`src/rtl/fp_pkg.sv`:
```
// Shared definitions for the pipelined floating-point adder: exception codes,
// per-operand classification struct and the canonical NaN pattern.
package fp_pkg;

  localparam logic [1:0] EXC_NONE = 2'b00;
  localparam logic [1:0] EXC_POS  = 2'b01;
  localparam logic [1:0] EXC_NEG  = 2'b10;
  localparam logic [1:0] EXC_NAN  = 2'b11;

  typedef struct packed {
    logic sign;
    logic is_inf;
    logic is_nan;
  } fp_unpk_t;

  // All-ones word of width w (w <= 64); callers slice the low w bits.
  function automatic logic [63:0] canonical_nan(input int w);
    canonical_nan = '0;
    for (int i = 0; i < 64; i++) begin
      if (i < w) canonical_nan[i] = 1'b1;
    end
  endfunction

endpackage

```
`src/rtl/fp_add_lzc.sv`:
```
// Leading-zero counter, purely combinational; returns W when the input is zero.
module fp_add_lzc #(
  parameter int W  = 14,
  parameter int CW = $clog2(W + 1)
) (
  input  logic [W-1:0]  din,
  output logic [CW-1:0] cnt
);

  always_comb begin
    cnt = CW'(W);
    for (int i = 0; i < W; i++) begin
      if (din[i]) cnt = CW'(W - 1 - i);
    end
  end

endmodule

```
`src/rtl/fp_add_pipe.sv`:
```
// 3-stage IEEE-style adder (align / add / normalise-round-pack), 3-cycle latency, one global
// stall: in_ready = !out_valid || out_ready. FP_ADD_SUBNORM_EN enables subnormal support.
module fp_add_pipe
  import fp_pkg::*;
#(
  parameter int EXP_W = 5,
  parameter int MAN_W = 10
) (
  input  logic                   clk,
  input  logic                   rst_n,
  input  logic                   in_valid,
  output logic                   in_ready,
  input  logic [EXP_W+MAN_W:0]   in_a,
  input  logic [EXP_W+MAN_W:0]   in_b,
  output logic                   out_valid,
  input  logic                   out_ready,
  output logic [EXP_W+MAN_W:0]   sum,
  output logic [1:0]             exceptions
);

  localparam int W  = 1 + EXP_W + MAN_W;
  localparam int X  = MAN_W + 4;
  localparam int CW = $clog2(X + 1);
  localparam logic [63:0]      NAN64 = canonical_nan(W);
  localparam logic [EXP_W-1:0] EMAX  = '1;

  logic adv;
  logic v1_q, v2_q, v3_q, v1_d, v2_d, v3_d;
  logic s1_sign_q, s1_sub_q, s1_nan_q, s1_inf_q, s1_isgn_q;
  logic s1_sign_d, s1_sub_d, s1_nan_d, s1_inf_d, s1_isgn_d;
  logic [EXP_W-1:0] s1_exp_q, s1_exp_d;
  logic [X-1:0]     s1_big_q, s1_big_d, s1_small_q, s1_small_d;
  logic s2_sign_q, s2_sub_q, s2_nan_q, s2_inf_q, s2_isgn_q;
  logic s2_sign_d, s2_sub_d, s2_nan_d, s2_inf_d, s2_isgn_d;
  logic [EXP_W-1:0] s2_exp_q, s2_exp_d;
  logic [X:0]       s2_mag_q, s2_mag_d;
  logic [W-1:0]     sum_q, sum_d;
  logic [1:0]       exc_q, exc_d;

  assign adv        = !v3_q || out_ready;
  assign in_ready   = adv;
  assign out_valid  = v3_q;
  assign sum        = sum_q;
  assign exceptions = exc_q;
  assign v1_d       = in_valid;
  assign v2_d       = v1_q;
  assign v3_d       = v2_q;

  function automatic void unpack(input logic [W-1:0] v, output fp_unpk_t u,
                                 output logic [EXP_W-1:0] x, output logic [MAN_W:0] m);
    logic [EXP_W-1:0] e;
    logic [MAN_W-1:0] f;
    e        = v[W-2:MAN_W];
    f        = v[MAN_W-1:0];
    u.sign   = v[W-1];
    u.is_inf = (e == EMAX) && (f == '0);
    u.is_nan = (e == EMAX) && (f != '0);
`ifdef FP_ADD_SUBNORM_EN
    x = (e == '0) ? EXP_W'(1) : e;
    m = {e != '0, f};
`else
    x = e;
    m = (e == '0) ? '0 : {1'b1, f};
`endif
  endfunction

  // S1: classify, order by magnitude, align the smaller operand with sticky collapse
  fp_unpk_t         ua, ub;
  logic [EXP_W-1:0] xa, xb;
  logic [MAN_W:0]   ma, mb, m_small;
  logic             a_big;
  logic [31:0]      shamt;
  logic [2*X-1:0]   shw;

  always_comb begin
    unpack(in_a, ua, xa, ma);
    unpack(in_b, ub, xb, mb);
    a_big      = {xa, ma} >= {xb, mb};
    s1_sign_d  = a_big ? ua.sign : ub.sign;
    s1_exp_d   = a_big ? xa : xb;
    s1_big_d   = {(a_big ? ma : mb), 3'b000};
    m_small    = a_big ? mb : ma;
    shamt      = 32'(a_big ? (xa - xb) : (xb - xa));
    if (shamt > 32'(X)) shamt = 32'(X);
    shw        = {m_small, 3'b000, {X{1'b0}}} >> shamt;
    s1_small_d = shw[2*X-1:X] | {{(X-1){1'b0}}, |shw[X-1:0]};
    s1_sub_d   = ua.sign ^ ub.sign;
    s1_nan_d   = ua.is_nan || ub.is_nan || (ua.is_inf && ub.is_inf && s1_sub_d);
    s1_inf_d   = ua.is_inf || ub.is_inf;
    s1_isgn_d  = ua.is_inf ? ua.sign : ub.sign;
  end

  // S2: magnitude add/subtract; big >= small so the difference never goes negative
  always_comb begin
    s2_mag_d  = s1_sub_q ? ({1'b0, s1_big_q} - {1'b0, s1_small_q})
                         : ({1'b0, s1_big_q} + {1'b0, s1_small_q});
    s2_sign_d = s1_sign_q;
    s2_exp_d  = s1_exp_q;
    s2_sub_d  = s1_sub_q;
    s2_nan_d  = s1_nan_q;
    s2_inf_d  = s1_inf_q;
    s2_isgn_d = s1_isgn_q;
  end

  // S3: normalise, round to nearest even, pack and resolve specials
  logic [CW-1:0]    lz_cnt;
  logic [31:0]      e32, lz32, en, ef;
  logic [X-1:0]     n;
  logic [MAN_W+1:0] mr;
  logic [MAN_W-1:0] frac;
  logic             zero_res, flush, rnd_up;

  fp_add_lzc #(.W(X), .CW(CW)) u_lzc (
    .din (s2_mag_q[X-1:0]),
    .cnt (lz_cnt)
  );

  always_comb begin
    e32      = 32'(s2_exp_q);
    lz32     = 32'(lz_cnt);
    zero_res = 1'b0;
    flush    = 1'b0;
    n        = '0;
    en       = e32;
    if (s2_mag_q == '0) begin
      zero_res = 1'b1;
    end else if (s2_mag_q[X]) begin
      n  = {s2_mag_q[X:2], s2_mag_q[1] | s2_mag_q[0]};
      en = e32 + 32'd1;
    end else if (lz32 >= e32) begin
`ifdef FP_ADD_SUBNORM_EN
      n  = s2_mag_q[X-1:0] << (e32 - 32'd1);
      en = 32'd1;
`else
      flush = 1'b1;
`endif
    end else begin
      n  = s2_mag_q[X-1:0] << lz32;
      en = e32 - lz32;
    end
    rnd_up = n[2] & (n[1] | n[0] | n[3]);
    mr     = {1'b0, n[X-1:3]} + (MAN_W+2)'(rnd_up);
    if (mr[MAN_W+1]) begin
      frac = mr[MAN_W:1];
      ef   = en + 32'd1;
    end else begin
      frac = mr[MAN_W-1:0];
      ef   = mr[MAN_W] ? en : 32'd0;
    end
    sum_d = {s2_sign_q, ef[EXP_W-1:0], frac};
    exc_d = EXC_NONE;
    if (s2_nan_q) begin
      sum_d = NAN64[W-1:0];
      exc_d = EXC_NAN;
    end else if (s2_inf_q) begin
      sum_d = {s2_isgn_q, EMAX, {MAN_W{1'b0}}};
      exc_d = s2_isgn_q ? EXC_NEG : EXC_POS;
    end else if (zero_res) begin
      sum_d = {s2_sign_q & ~s2_sub_q, {(W-1){1'b0}}};
    end else if (flush) begin
      sum_d = {s2_sign_q, {(W-1){1'b0}}};
    end else if (ef >= 32'(EMAX)) begin
      sum_d = {s2_sign_q, EMAX, {MAN_W{1'b0}}};
      exc_d = s2_sign_q ? EXC_NEG : EXC_POS;
    end
  end

  always_ff @(posedge clk or negedge rst_n) begin
    if (!rst_n) begin
      v1_q <= 1'b0; v2_q <= 1'b0; v3_q <= 1'b0;
      s1_sign_q <= 1'b0; s1_sub_q <= 1'b0; s1_nan_q <= 1'b0; s1_inf_q <= 1'b0; s1_isgn_q <= 1'b0;
      s1_exp_q <= '0; s1_big_q <= '0; s1_small_q <= '0;
      s2_sign_q <= 1'b0; s2_sub_q <= 1'b0; s2_nan_q <= 1'b0; s2_inf_q <= 1'b0; s2_isgn_q <= 1'b0;
      s2_exp_q <= '0; s2_mag_q <= '0;
      sum_q <= '0; exc_q <= EXC_NONE;
    end else if (adv) begin
      v1_q <= v1_d; v2_q <= v2_d; v3_q <= v3_d;
      s1_sign_q <= s1_sign_d; s1_sub_q <= s1_sub_d; s1_nan_q <= s1_nan_d;
      s1_inf_q <= s1_inf_d; s1_isgn_q <= s1_isgn_d;
      s1_exp_q <= s1_exp_d; s1_big_q <= s1_big_d; s1_small_q <= s1_small_d;
      s2_sign_q <= s2_sign_d; s2_sub_q <= s2_sub_d; s2_nan_q <= s2_nan_d;
      s2_inf_q <= s2_inf_d; s2_isgn_q <= s2_isgn_d;
      s2_exp_q <= s2_exp_d; s2_mag_q <= s2_mag_d;
      sum_q <= sum_d; exc_q <= exc_d;
    end
  end

endmodule
```
`config.mk`:
```
export PLATFORM = ihp-sg13g2
export DESIGN_NAME = fp_add_pipe
export DESIGN_NICKNAME = d
export VERILOG_FILES = /design/src/rtl/fp_pkg.sv /design/src/rtl/fp_add_lzc.sv /design/src/rtl/fp_add_pipe.sv
export SDC_FILE = /design/constraint.sdc
export NUM_CORES = 1
export LEC_CHECK = 0
export BUFFER_PORTS_ARGS = -buffer_cell sg13g2_buf_2
export CORE_MARGIN = 20
export CORE_UTILIZATION = 30
export CTS_BUF_LIST = sg13g2_buf_2 sg13g2_buf_4 sg13g2_buf_8
export CTS_CLUSTER_DIAMETER = 120
export DETAILED_ROUTE_END_ITERATION = 8
export GPL_ROUTABILITY_DRIVEN = 0
export GPL_TIMING_DRIVEN = 0
export SLEW_MARGIN = 25
export SYNTH_ARGS = -nofsm -noshare
export SYNTH_HDL_FRONTEND = slang
export SYNTH_SLANG_ARGS = --single-unit
```
`constraint.sdc`:
```
create_clock -name clk -period 2.4 [get_ports clk]
set_input_delay 0.48 -clock clk [delete_from_list [all_inputs] [get_ports clk]]
set_output_delay 0.48 -clock clk [all_outputs]
set_load 0.005 [all_outputs]
```
==> out/qor.txt, run 1 <==
Initial antenna violation count - 0
Crit-path max FO - 8
Final Hold Fails - 0
Crit. End Element - flip-flop
Mean post-synth cell area - 12.66 sq um
Vias in the first global route - 9,252
Total power - 8.149 mW
Tcrit/Tclk final - 110.6%
CTS clock-pin slew for the worst setup and hold paths - 30 ps
Pins over their fanout limit - 1
Pins over their slew limit - 0
Row cnt - 57
DRT Wirelength - 40.00 mm
Core ar. - 47,570 sq um
Filler cells - 3,090
Failing checks - max-fanout violations, negative setup slack
I/O pin total - 56
Kind of cell adding the most delay to the critical path - simple AND/OR/NAND/NOR gates
Utilization after layout - 38.55%
CTS tree - built
Register area - 3979 sq um
Tap Count - 0
Footprint of the multi-input gates - 9544 sq um
Pwr dens - 444.4 nW/um^2
Hold_buf cts - 0
Leakage dissipation - 1927 nW
Die area - 68,280 sq um
GRT overflow - 0
DRC - 0
Root Driver - buf_8
Cts bufs inserted - 17
Sequential area share after synthesis - 27.01%
Most common cell in the netlist - nand2_1
Area delta synth->final - 24.81%
DIE HEIGHT - 261.3 microns
Sinks on the clock net - 81
Yosys reg bits - 81
Drt wl/cell - 27.41 microns
Status - finished, violations left
Yosys warnings - 1
TritonRoute pass-1 iters - 5
Crit-path cells - buf_4, buf_8, nor4_2, nand2b_2, and2_2, nand2b_2, nand4_1, buf_4, a221oi_1, a22oi_1, or2_1, a221oi_1, buf_2, nand3_1, buf_2, mux2_1, nand3b_1, mux2_1
Slowest cell on crit path - a221oi_1
H-tree Lvls - 4
Antenna cell count - 0
Setup CP Type - flip-flop to flip-flop
Main flop type after synthesis - dfrbpq_1
Worst Max-Slew Pin Slew - 445.3 ps
Slew Limit Headroom - 82.24%
Detailed placement HPWL - 29.93 mm
CP Data Required Time - 2520 ps
Class of the tightest hold or removal check - flip-flop to flip-flop
Largest net degree at the start of global routing - 17
Worst skew pair latency - 240 ps
Synth top area cells - dfrbpq_1 27%, mux2_1 7.5%, o21ai_1 5.7%
RSZ-0062 raised after global routing - yes
Crit start category - flip-flop
Achievable clock frequency - 376.7 MHz
First-pass GRT wire length - 61.20 mm
DR vias - 9,588
Initial Utilization - 30.88%
Clk buf depth - 2
Initial detailed-routing violation count - 747
Final instance area - 18,340 sq um
Peak VDD IR - 0.008615 V
Vias per inst - 6.572
Layout Nets - 1,482
Mapped Area - 14,690 sq um
Bufs and invs on worst path - 5
Post-synthesis net count - 1,197
Synth area leader - dfrbpq_1
Clk_skew - 14.64 ps
CP arrival - 2770 ps
Final WS setup - -254.8 ps
Share of the synthesized area in the top cell type - 27.01%
Tmin final - 2655 ps
IO buf count - 44
Die width - 261.3 microns
Max Cap Viol - 0
Synth cell count leaders - 115 x nand2_1, 100 x nor2_1, 93 x o21ai_1
Post-Synthesis Cells - 1,161
Dpl cell area - 15,740 sq um
ANT nets after route - 0
Crit-path max cell delay - 240 ps
Total track usage - 7.525%
Final setup fails - 31
Cell variety after synth - 37
Share of cells above drive strength 1 - 16.72%
## cells by family (layout without fill, tap and decap cells)
group           Yosys count  count (layout)  share of synthesized area (%)
buf+inv                 187             485                          9.942
mux                      66              66                          8.831
compound gates          297             297                          20.87
xor+xnor                 32              32                          3.162
flops                    81              81                          27.01
simple gates            498             498                          30.18
## layer usage
layer	up-vias	track usage [%]	wire, microns
Metal1	4695	-	-
Metal2	4363	18.19	18910
Metal3	515	11.88	17420
Metal4	15	0.7626	3558
Metal5	-	0	107
## worst register-to-register path: stages (launching register included)
cell      delay, ps
dfrbpq_1        180
buf_4            80
buf_8            90
nor4_2          180
nand2b_2        120
and2_2          140
nand2b_2         50
nand4_1         140
buf_4           120
a221oi_1        240
a22oi_1         220
or2_1           150
a221oi_1         80
buf_2           120
nand3_1         130
buf_2           140
mux2_1          140
nand3b_1         90
mux2_1          130
## final timing paths
path                                              start                       to  slack [ps]  cells past startpoint
worst max-delay path            s2_mag_q[6]$_DFFE_PN0P_      sum[10]$_DFFE_PN0P_        -250                     18
worst min-delay path               s1_inf_q$_DFFE_PN0P_     s1_inf_q$_DFFE_PN0P_         290                      2
worst max register to register  s2_mag_q[6]$_DFFE_PN0P_      sum[10]$_DFFE_PN0P_        -250                     18
worst min register to register     s1_inf_q$_DFFE_PN0P_     s1_inf_q$_DFFE_PN0P_         290                      2
max in group asynchronous                         rst_n     s1_inf_q$_DFFE_PN0P_        1010                      5
min in group asynchronous                         rst_n  s2_mag_q[3]$_DFFE_PN0P_         670                      2
## cells in the final DEF (no fill, tap or decap), types with 21 or more instances in the layout
master / Yosys / final
buf_2: 18 / 86
buf_1: 78 / 239
a22oi_1: 55 / 55
nand2b_1: 40 / 39
nand2_1: 115 / 101
xnor2_1: 25 / 25
nor2b_1: 29 / 25
a221oi_1: 34 / 34
mux2_1: 61 / 59
a21o_1: 23 / 21
a21oi_1: 91 / 80
nand3_1: 41 / 41
dfrbpq_1: 81 / 75
and2_1: 41 / 37
inv_1: 71 / 85
o21ai_1: 93 / 93
buf_8: 6 / 46
nor2_1: 100 / 90
## registers in the layout (all words and copies together) (netlist names)
signal      count
exceptions      2
out_valid       1
s1_big_q       11
s1_exp_q        5
s1_inf_q        1
s1_isgn_q       1
s1_nan_q        1
s1_sign_q       1
s1_small_q     14
s1_sub_q        1
s2_exp_q        5
s2_inf_q        1
s2_isgn_q       1
s2_mag_q       15
s2_nan_q        1
s2_sign_q       1
s2_sub_q        1
sum            16
v1_q            1
v2_q            1
## timing repair
item	in CTS	in global routing
pin swaps	78	79
setup endpoints to repair	47	43
setup buffers	139	53
cloned	0	0
resized for setup	132	75
## power by group
part / switching, mW / internal (mW) / total [mW]
Clock: 0.391 / 0.535 / 0.927
Combinational: 2.40 / 2.16 / 4.56
Sequential: 0.185 / 2.48 / 2.66
Total: 2.98 / 5.17 / 8.15
## metrics by stage
| step | hold slack [ps] | setup TNS (ps) | instances | setup slack [ps] |
|---|---|---|---|---|
| 2_1_floorplan | 262.3 | -317.1 | 1161 | -69.66 |
| 3_3_place_gp | 276.0 | -14340 | 1205 | -532.0 |
| 3_5_place_dp | 281.0 | -44710 | 1281 | -1411 |
| 4_1_cts | 290.4 | -3321 | 1429 | -220.6 |
| 5_1_grt | 302.8 | -8228 | 1459 | -414.6 |
| 6_report | 288.0 | -4728 | 1459 | -254.8 |
## final cells by class
| cell class | count | share of cell area (%) |
|---|---|---|
| Timing Repair Buffer | 288 | 15.74 |
| Sequential cell | 81 | 21.70 |
| Multi-Input combinational cell | 893 | 52.04 |
| Buffer | 94 | 5.768 |
| Clock inverter | 15 | 0.4452 |
| Inverter | 71 | 2.117 |
| Clock buffer | 17 | 2.187 |
No activity file was read; power rests on OpenSTA's default activity.
==> run 2: changes to the inputs <==
- CORE_ASPECT_RATIO: default -> 1.25
==> out/qor.txt, run 2 (synthesis results as in run 1) <==
Status - finished, violations left
Failing checks - max-fanout violations, negative setup slack
Max Cap Viol - 0 (unchanged)
Routed wl Metal3 - 15.63 mm (-10%)
Final Hold Fails - 0 (unchanged)
Worst reg2reg path depth - 15 (-3)
Total power - 8.206 mW (+0.70%)
Detailed placement HPWL - 30.41 mm (+1.6%)
GRT busiest layer - Metal2
Crit start category - flip-flop
GRT overflow - 0 (unchanged)
Vias in the first global route - 9,107 (-1.6%)
Antenna cell count - 0 (unchanged)
Initial antenna violation count - 0 (unchanged)
Core ar. - 47,840 sq um (+0.56%)
Hold Path End - s1_inf_q$_DFFE_PN0P_
R2R Setup Slk - -310 ps (-50 ps)
Clk_skew - 8.238 ps (-6.404 ps)
Achievable clock frequency - 369.1 MHz (-2.0%)
Initial detailed-routing violation count - 791 (+5.9%)
Vias per inst - 6.744 (+2.6%)
I/O pin total - 56 (unchanged)
Die width - 237.9 microns (-8.9%)
IO buf count - 44 (unchanged)
Class of the tightest hold or removal check - flip-flop to flip-flop
Drt wl/cell - 27.96 microns (+2.0%)
Die area - 68,390 sq um (+0.16%)
Worst skew pair latency - 230 ps (about the same)
Setup CP Type - flip-flop to flip-flop
Root Driver - buf_8
Share of cells above drive strength 1 - 16.86% (+0.14 points)
GR Util Metal3 - 10.32% (-1.6 points)
CTS clock-pin slew for the worst setup and hold paths - 30 ps (about the same)
Row cnt - 64 (+12%)
Crit-path cells - buf_1, buf_1, nor3_2, nand2_1, mux2_1, mux2_1, mux2_1, nand3b_1, a221oi_1, buf_2, nand3_1, buf_2, mux2_1, nand3b_1, mux2_1
CP Data Required Time - 2520 ps (about the same)
Peak VDD IR - 0.008311 V (-3.5%)
Setup tns final - -5779 ps (-1051 ps)
Crit-path max cell delay - 250 ps (about the same)
Initial Utilization - 30.71% (-0.17 points)
Slowest cell on crit path - nand2_1
Wl on Metal2 - 20.22 mm (+6.9%)
Place WS - -1334 ps (+77.18 ps)
Hold depth - 2 (unchanged)
Tmin final - 2709 ps (+54.18 ps)
DR vias - 9,718 (+1.4%)
Crit. End Element - flip-flop
CP dominant cell by count - mux2_1
Cts bufs inserted - 17 (unchanged)
H-tree Lvls - 4 (unchanged)
First-pass GRT wire length - 60.94 mm (-0.42%)
Clk buf depth - 2 (unchanged)
RSZ-0062 raised after global routing - yes
Largest register FFs - 16 (unchanged)
Hold_buf cts - 0 (unchanged)
Layout Nets - 1,464 (-1.2%)
Metal4 Usage GRT - 0.9306% (+0.17 points)
Commonest cells after routing, fill and taps aside - 223 x buf_1, 102 x nand2_1, 93 x o21ai_1
Pwr dens - 451.2 nW/um^2 (+1.5%)
Tap Count - 0 (unchanged)
Worst Max-Slew Pin Slew - 450.3 ps (+4.924 ps)
DRC - 0 (unchanged)
Slew Limit Headroom - 82.04% (-0.20 points)
TritonRoute pass-1 iters - 5 (unchanged)
Tcrit/Tclk final - 112.9% (+2.3 points)
CTS tree - built
Critical R2R Capture - sum[10]$_DFFE_PN0P_
Sinks on the clock net - 81 (unchanged)
Final setup fails - 27 (-13%)
Worst Setup SP - s2_mag_q[13]$_DFFE_PN0P_
Area delta synth->final - 23.78%
DIE HEIGHT - 287.4 microns (+10%)
Pins over their slew limit - 0 (unchanged)
Worst Min Path Start - s1_inf_q$_DFFE_PN0P_
Crit-path max FO - 8 (unchanged)
CP arrival - 2830 ps (+60 ps)
Largest net degree at the start of global routing - 17 (unchanged)
Metal2 Use GR - 20.25% (+2.1 points)
Leakage dissipation - 1951 nW (+1.2%)
Most common cell after layout, fill and taps aside - buf_1
Pins over their fanout limit - 1 (unchanged)
Final WS setup - -309.0 ps (-54.18 ps)
DRT Wirelength - 40.29 mm (+0.73%)
ANT nets after route - 0 (unchanged)
Filler cells - 3,106 (+0.52%)
Reg2reg start - s2_mag_q[13]$_DFFE_PN0P_
Total track usage - 7.542% (+0.017 points)
Wire length on Metal4 - 4.431 mm (+25%)
-- run 2: changes by cell type in the layout (fill, tap and decap cells not counted), sizes merged --
cell	previous run	this run
buf	399	381
-- run 2: worst max-delay path by stage --
| stage | end | slack [ps] |
|---|---|---|
| floorplan | s1_small_q[10]$_DFFE_PN0P_ | -70 |
| finish | sum[10]$_DFFE_PN0P_ | -310 |
| CTS | sum[10]$_DFFE_PN0P_ | -210 |
| global route | exceptions[1]$_DFFE_PN0P_ | -470 |
| detailed placement | s1_small_q[0]$_DFFE_PN0P_ | -1330 |
| global placement | s1_small_q[0]$_DFFE_PN0P_ | -610 |
-- run 2: cell type report --
| type | count | area (sq um) | share of cell area [%] |
|---|---|---|---|
| buffer | 103 | 1127 | 6.195 |
| clock buffer | 17 | 401.0 | 2.205 |
| clock inverter | 15 | 81.65 | 0.4489 |
| inverter | 71 | 388.3 | 2.135 |
| multi-input combinational | 893 | 9569 | 52.61 |
| sequential | 81 | 3975 | 21.86 |
| timing repair buffer | 261 | 2645 | 14.55 |
-- run 2: critical path, delay by kind of cell (launching register included) --
kind                   cells  cell delay (ps)
buffers and inverters      4              590
AND/OR/NAND/NOR            5              820
flip-flops                 1              230
AO/OA/AOI/OAI              1              160
multiplexers               5              800
-- run 2: report_power, final --
| part | total, mW | internal (mW) | switching, mW |
|---|---|---|---|
| registers | 2.63 | 2.47 | 0.159 |
| logic | 4.64 | 2.18 | 2.45 |
| clock network | 0.937 | 0.535 | 0.401 |
| total | 8.21 | 5.19 | 3.01 |
-- run 2: routing by layer --
layer / share of wire (%) / vias to the layer above
Metal4: 11 / 4
Metal5: 0.0099 / -
Metal1: - / 4666
Metal3: 39 / 581
Metal2: 50 / 4467
-- run 2: timing repair --
item,CTS,global route
pin swaps,68,71
endpoints found under the setup margin,47,44
resized for setup,136,59
setup buffers,93,54
gates cloned,0,0
-- run 2: through the flow --
stage | std cells | hold slack [ps] | instance area, sq um | utilization (%)
3_5_place_dp | 1280 | 282.1 | 15730 | 32.89
3_3_place_gp | 1205 | 277.3 | 15190 | 31.75
5_1_grt | 1441 | 311.0 | 18190 | 38.02
4_1_cts | 1395 | 292.5 | 17570 | 36.73
6_report | 1441 | 291.3 | 18190 | 38.02
2_1_floorplan | 1161 | 262.3 | 14790 | -
==> run 3: changes to the inputs <==
- SKIP_CTS_REPAIR_TIMING: default -> 1
==> out/qor.txt, run 3 (synthesis results as in run 1) <==
Largest register FFs - 16 (unchanged)
DR vias - 9,633 (-0.87%)
Clk_skew - 7.607 ps (-0.6312 ps)
ANT nets after route - 0 (unchanged)
Crit. End Element - flip-flop
DIE HEIGHT - 287.4 microns (unchanged)
Worst skew pair latency - 230 ps (about the same)
CP arrival - 2930 ps (+100 ps)
Layout Nets - 1,443 (-1.4%)
Sinks on the clock net - 81 (unchanged)
Filler cells - 3,144 (+1.2%)
Crit start category - flip-flop
I/O pin total - 56 (unchanged)
Sequential Power Share - 32.5% (+0.4 points)
Commonest cells after routing, fill and taps aside - 217 x buf_1, 110 x nand2_1, 95 x nor2_1
Dpl cells - 1,280 (unchanged)
Die area - 68,390 sq um (unchanged)
CP Data Required Time - 2500 ps (-20 ps)
Clk buf depth - 2 (unchanged)
Share of cells above drive strength 1 - 14.15% (-2.7 points)
Pwr dens - 452.5 nW/um^2 (+0.29%)
Clock Power Share - 11.6% (+0.2 points)
Routed wl Metal3 - 15.42 mm (-1.4%)
Tcrit/Tclk final - 118.0% (+5.1 points)
Switching Share - 36.37% (-0.35 points)
Pins over their slew limit - 0 (unchanged)
Sw power - 2.942 mW (-2.4%)
H-tree Lvls - 4 (unchanged)
Vias in the first global route - 8,684 (-4.6%)
TritonRoute pass-1 iters - 5 (unchanged)
Tap Count - 0 (unchanged)
Most common cell after layout, fill and taps aside - buf_1
Detailed placement HPWL - 30.41 mm (unchanged)
Die width - 237.9 microns (unchanged)
RSZ-0062 raised after global routing - yes
Setup tns final - -9357 ps (-3578 ps)
Cell-internal power - 5.145 mW (-0.88%)
DRT Wirelength - 39.08 mm (-3.0%)
Place WS - -1334 ps (unchanged)
Dpl cell area - 15,730 sq um (unchanged)
Final WS setup - -431.3 ps (-122.4 ps)
CTS tree - built
Row cnt - 64 (unchanged)
Final instance area - 17,880 sq um (-1.7%)
Failing checks - max-fanout violations, negative setup slack
Cts bufs inserted - 17 (unchanged)
Utilization after layout - 37.36% (-0.65 points)
GRT overflow - 0 (unchanged)
Leakage dissipation - 1959 nW (+0.45%)
Slew Limit Headroom - 84.68% (+2.6 points)
Peak VDD IR - 0.008427 V (+1.4%)
Setup CP Type - flip-flop to flip-flop
Core ar. - 47,840 sq um (unchanged)
First-pass GRT wire length - 57.77 mm (-5.2%)
Final setup fails - 31 (+15%)
Crit-path max FO - 8 (unchanged)
Drt wl/cell - 27.52 microns (-1.6%)
Initial detailed-routing violation count - 736 (-7.0%)
Initial Utilization - 30.71% (unchanged)
CTS clock-pin slew for the worst setup and hold paths - 30 ps (about the same)
Max Cap Viol - 0 (unchanged)
DRC - 0 (unchanged)
Class of the tightest hold or removal check - flip-flop to flip-flop
Area delta synth->final - 21.66%
Initial antenna violation count - 0 (unchanged)
Final Hold Fails - 0 (unchanged)
Root Driver - buf_8
Wire length on Metal4 - 3.859 mm (-13%)
Tmin final - 2831 ps (+122.4 ps)
Status - finished, violations left
Largest net degree at the start of global routing - 17 (unchanged)
Achievable clock frequency - 353.2 MHz (-4.3%)
Gate power share - 55.9% (-0.6 points)
Worst Max-Slew Pin Slew - 384.1 ps (-66.19 ps)
Vias per inst - 6.784 (+0.59%)
Wl on Metal2 - 19.73 mm (-2.4%)
Antenna cell count - 0 (unchanged)
IO buf count - 44 (unchanged)
Pins over their fanout limit - 1 (unchanged)
Layout Cells excl Fill - 1,420 (-1.5%)
Total track usage - 7.164% (-0.38 points)
[run 3: changes by cell type in the layout (fill, tap and decap cells not counted), moves of 4 or more]
| cell | change |
|---|---|
| buf_2 | -16 |
| nand2_1 | +8 |
| nand2_2 | -8 |
| a21oi_1 | +6 |
| a21oi_2 | -6 |
| buf_1 | -6 |
| buf_4 | +4 |
[run 3: layer usage]
| metal | vias up | part of all wire, % | global-route usage (%) |
|---|---|---|---|
| Metal5 | - | 0.17 | 0 |
| Metal1 | 4612 | - | - |
| Metal4 | 12 | 9.9 | 0.5558 |
| Metal2 | 4447 | 50 | 19.34 |
| Metal3 | 562 | 39 | 9.980 |
[run 3: worst max-delay path, stage by stage, from the launching register on]
cell      delay, ps
dfrbpq_1        180
buf_8            80
buf_16           70
or2_1           130
buf_1            90
nor3_2          170
nor3_2          130
nand3_1          70
nand4_1         130
buf_4           110
a221oi_1        150
a221oi_1        100
buf_4           120
buf_8            80
or3_1           160
a221oi_1        150
buf_2           140
nand3_1         180
a21o_1          210
buf_8           100
buf_16           70
nand3_1          40
a22oi_1          60
[run 3: area by class of cell]
class	instances	area [sq um]	area share, %
inverter	71	388.3	2.172
sequential	81	3974	22.23
timing repair buffer	236	2408	13.47
clock buffer	17	401.0	2.243
multi-input combinational	893	9460	52.92
buffer	107	1163	6.506
clock inverter	15	81.65	0.4568
[run 3: per-stage QoR]
| stage | total power [mW] | hold slack [ps] |
|---|---|---|
| 2_1_floorplan | 5.474 | 262.3 |
| 3_3_place_gp | 6.332 | 277.3 |
| 3_5_place_dp | 6.537 | 282.1 |
| 4_1_cts | 7.485 | 292.5 |
| 5_1_grt | 8.605 | 311.0 |
| 6_report | 8.089 | 291.3 |
[run 3: power by group through the flow]
stage               Sequential, mW  Clock (mW)  Combinational [mW]
floorplan                     2.60           0                2.88
global placement              2.62           0                3.71
detailed placement            2.63           0                3.91
CTS                           2.61       0.948                3.92
global route                  2.67        1.01                4.93
finish                        2.63       0.937                4.52
[run 3: path summary, 6_finish.rpt]
check	endpoint	startpoint	slack [ps]	cells past startpoint
min reg2reg	s1_inf_q$_DFFE_PN0P_	s1_inf_q$_DFFE_PN0P_	290	2
max in group asynchronous	s1_exp_q[4]$_DFFE_PN0P_	rst_n	1090	5
max	sum[8]$_DFFE_PN0P_	s2_mag_q[10]$_DFFE_PN0P_	-430	22
min in group asynchronous	s2_exp_q[0]$_DFFE_PN0P_	rst_n	750	3
min	s1_inf_q$_DFFE_PN0P_	s1_inf_q$_DFFE_PN0P_	290	2
max reg2reg	sum[8]$_DFFE_PN0P_	s2_mag_q[10]$_DFFE_PN0P_	-430	22
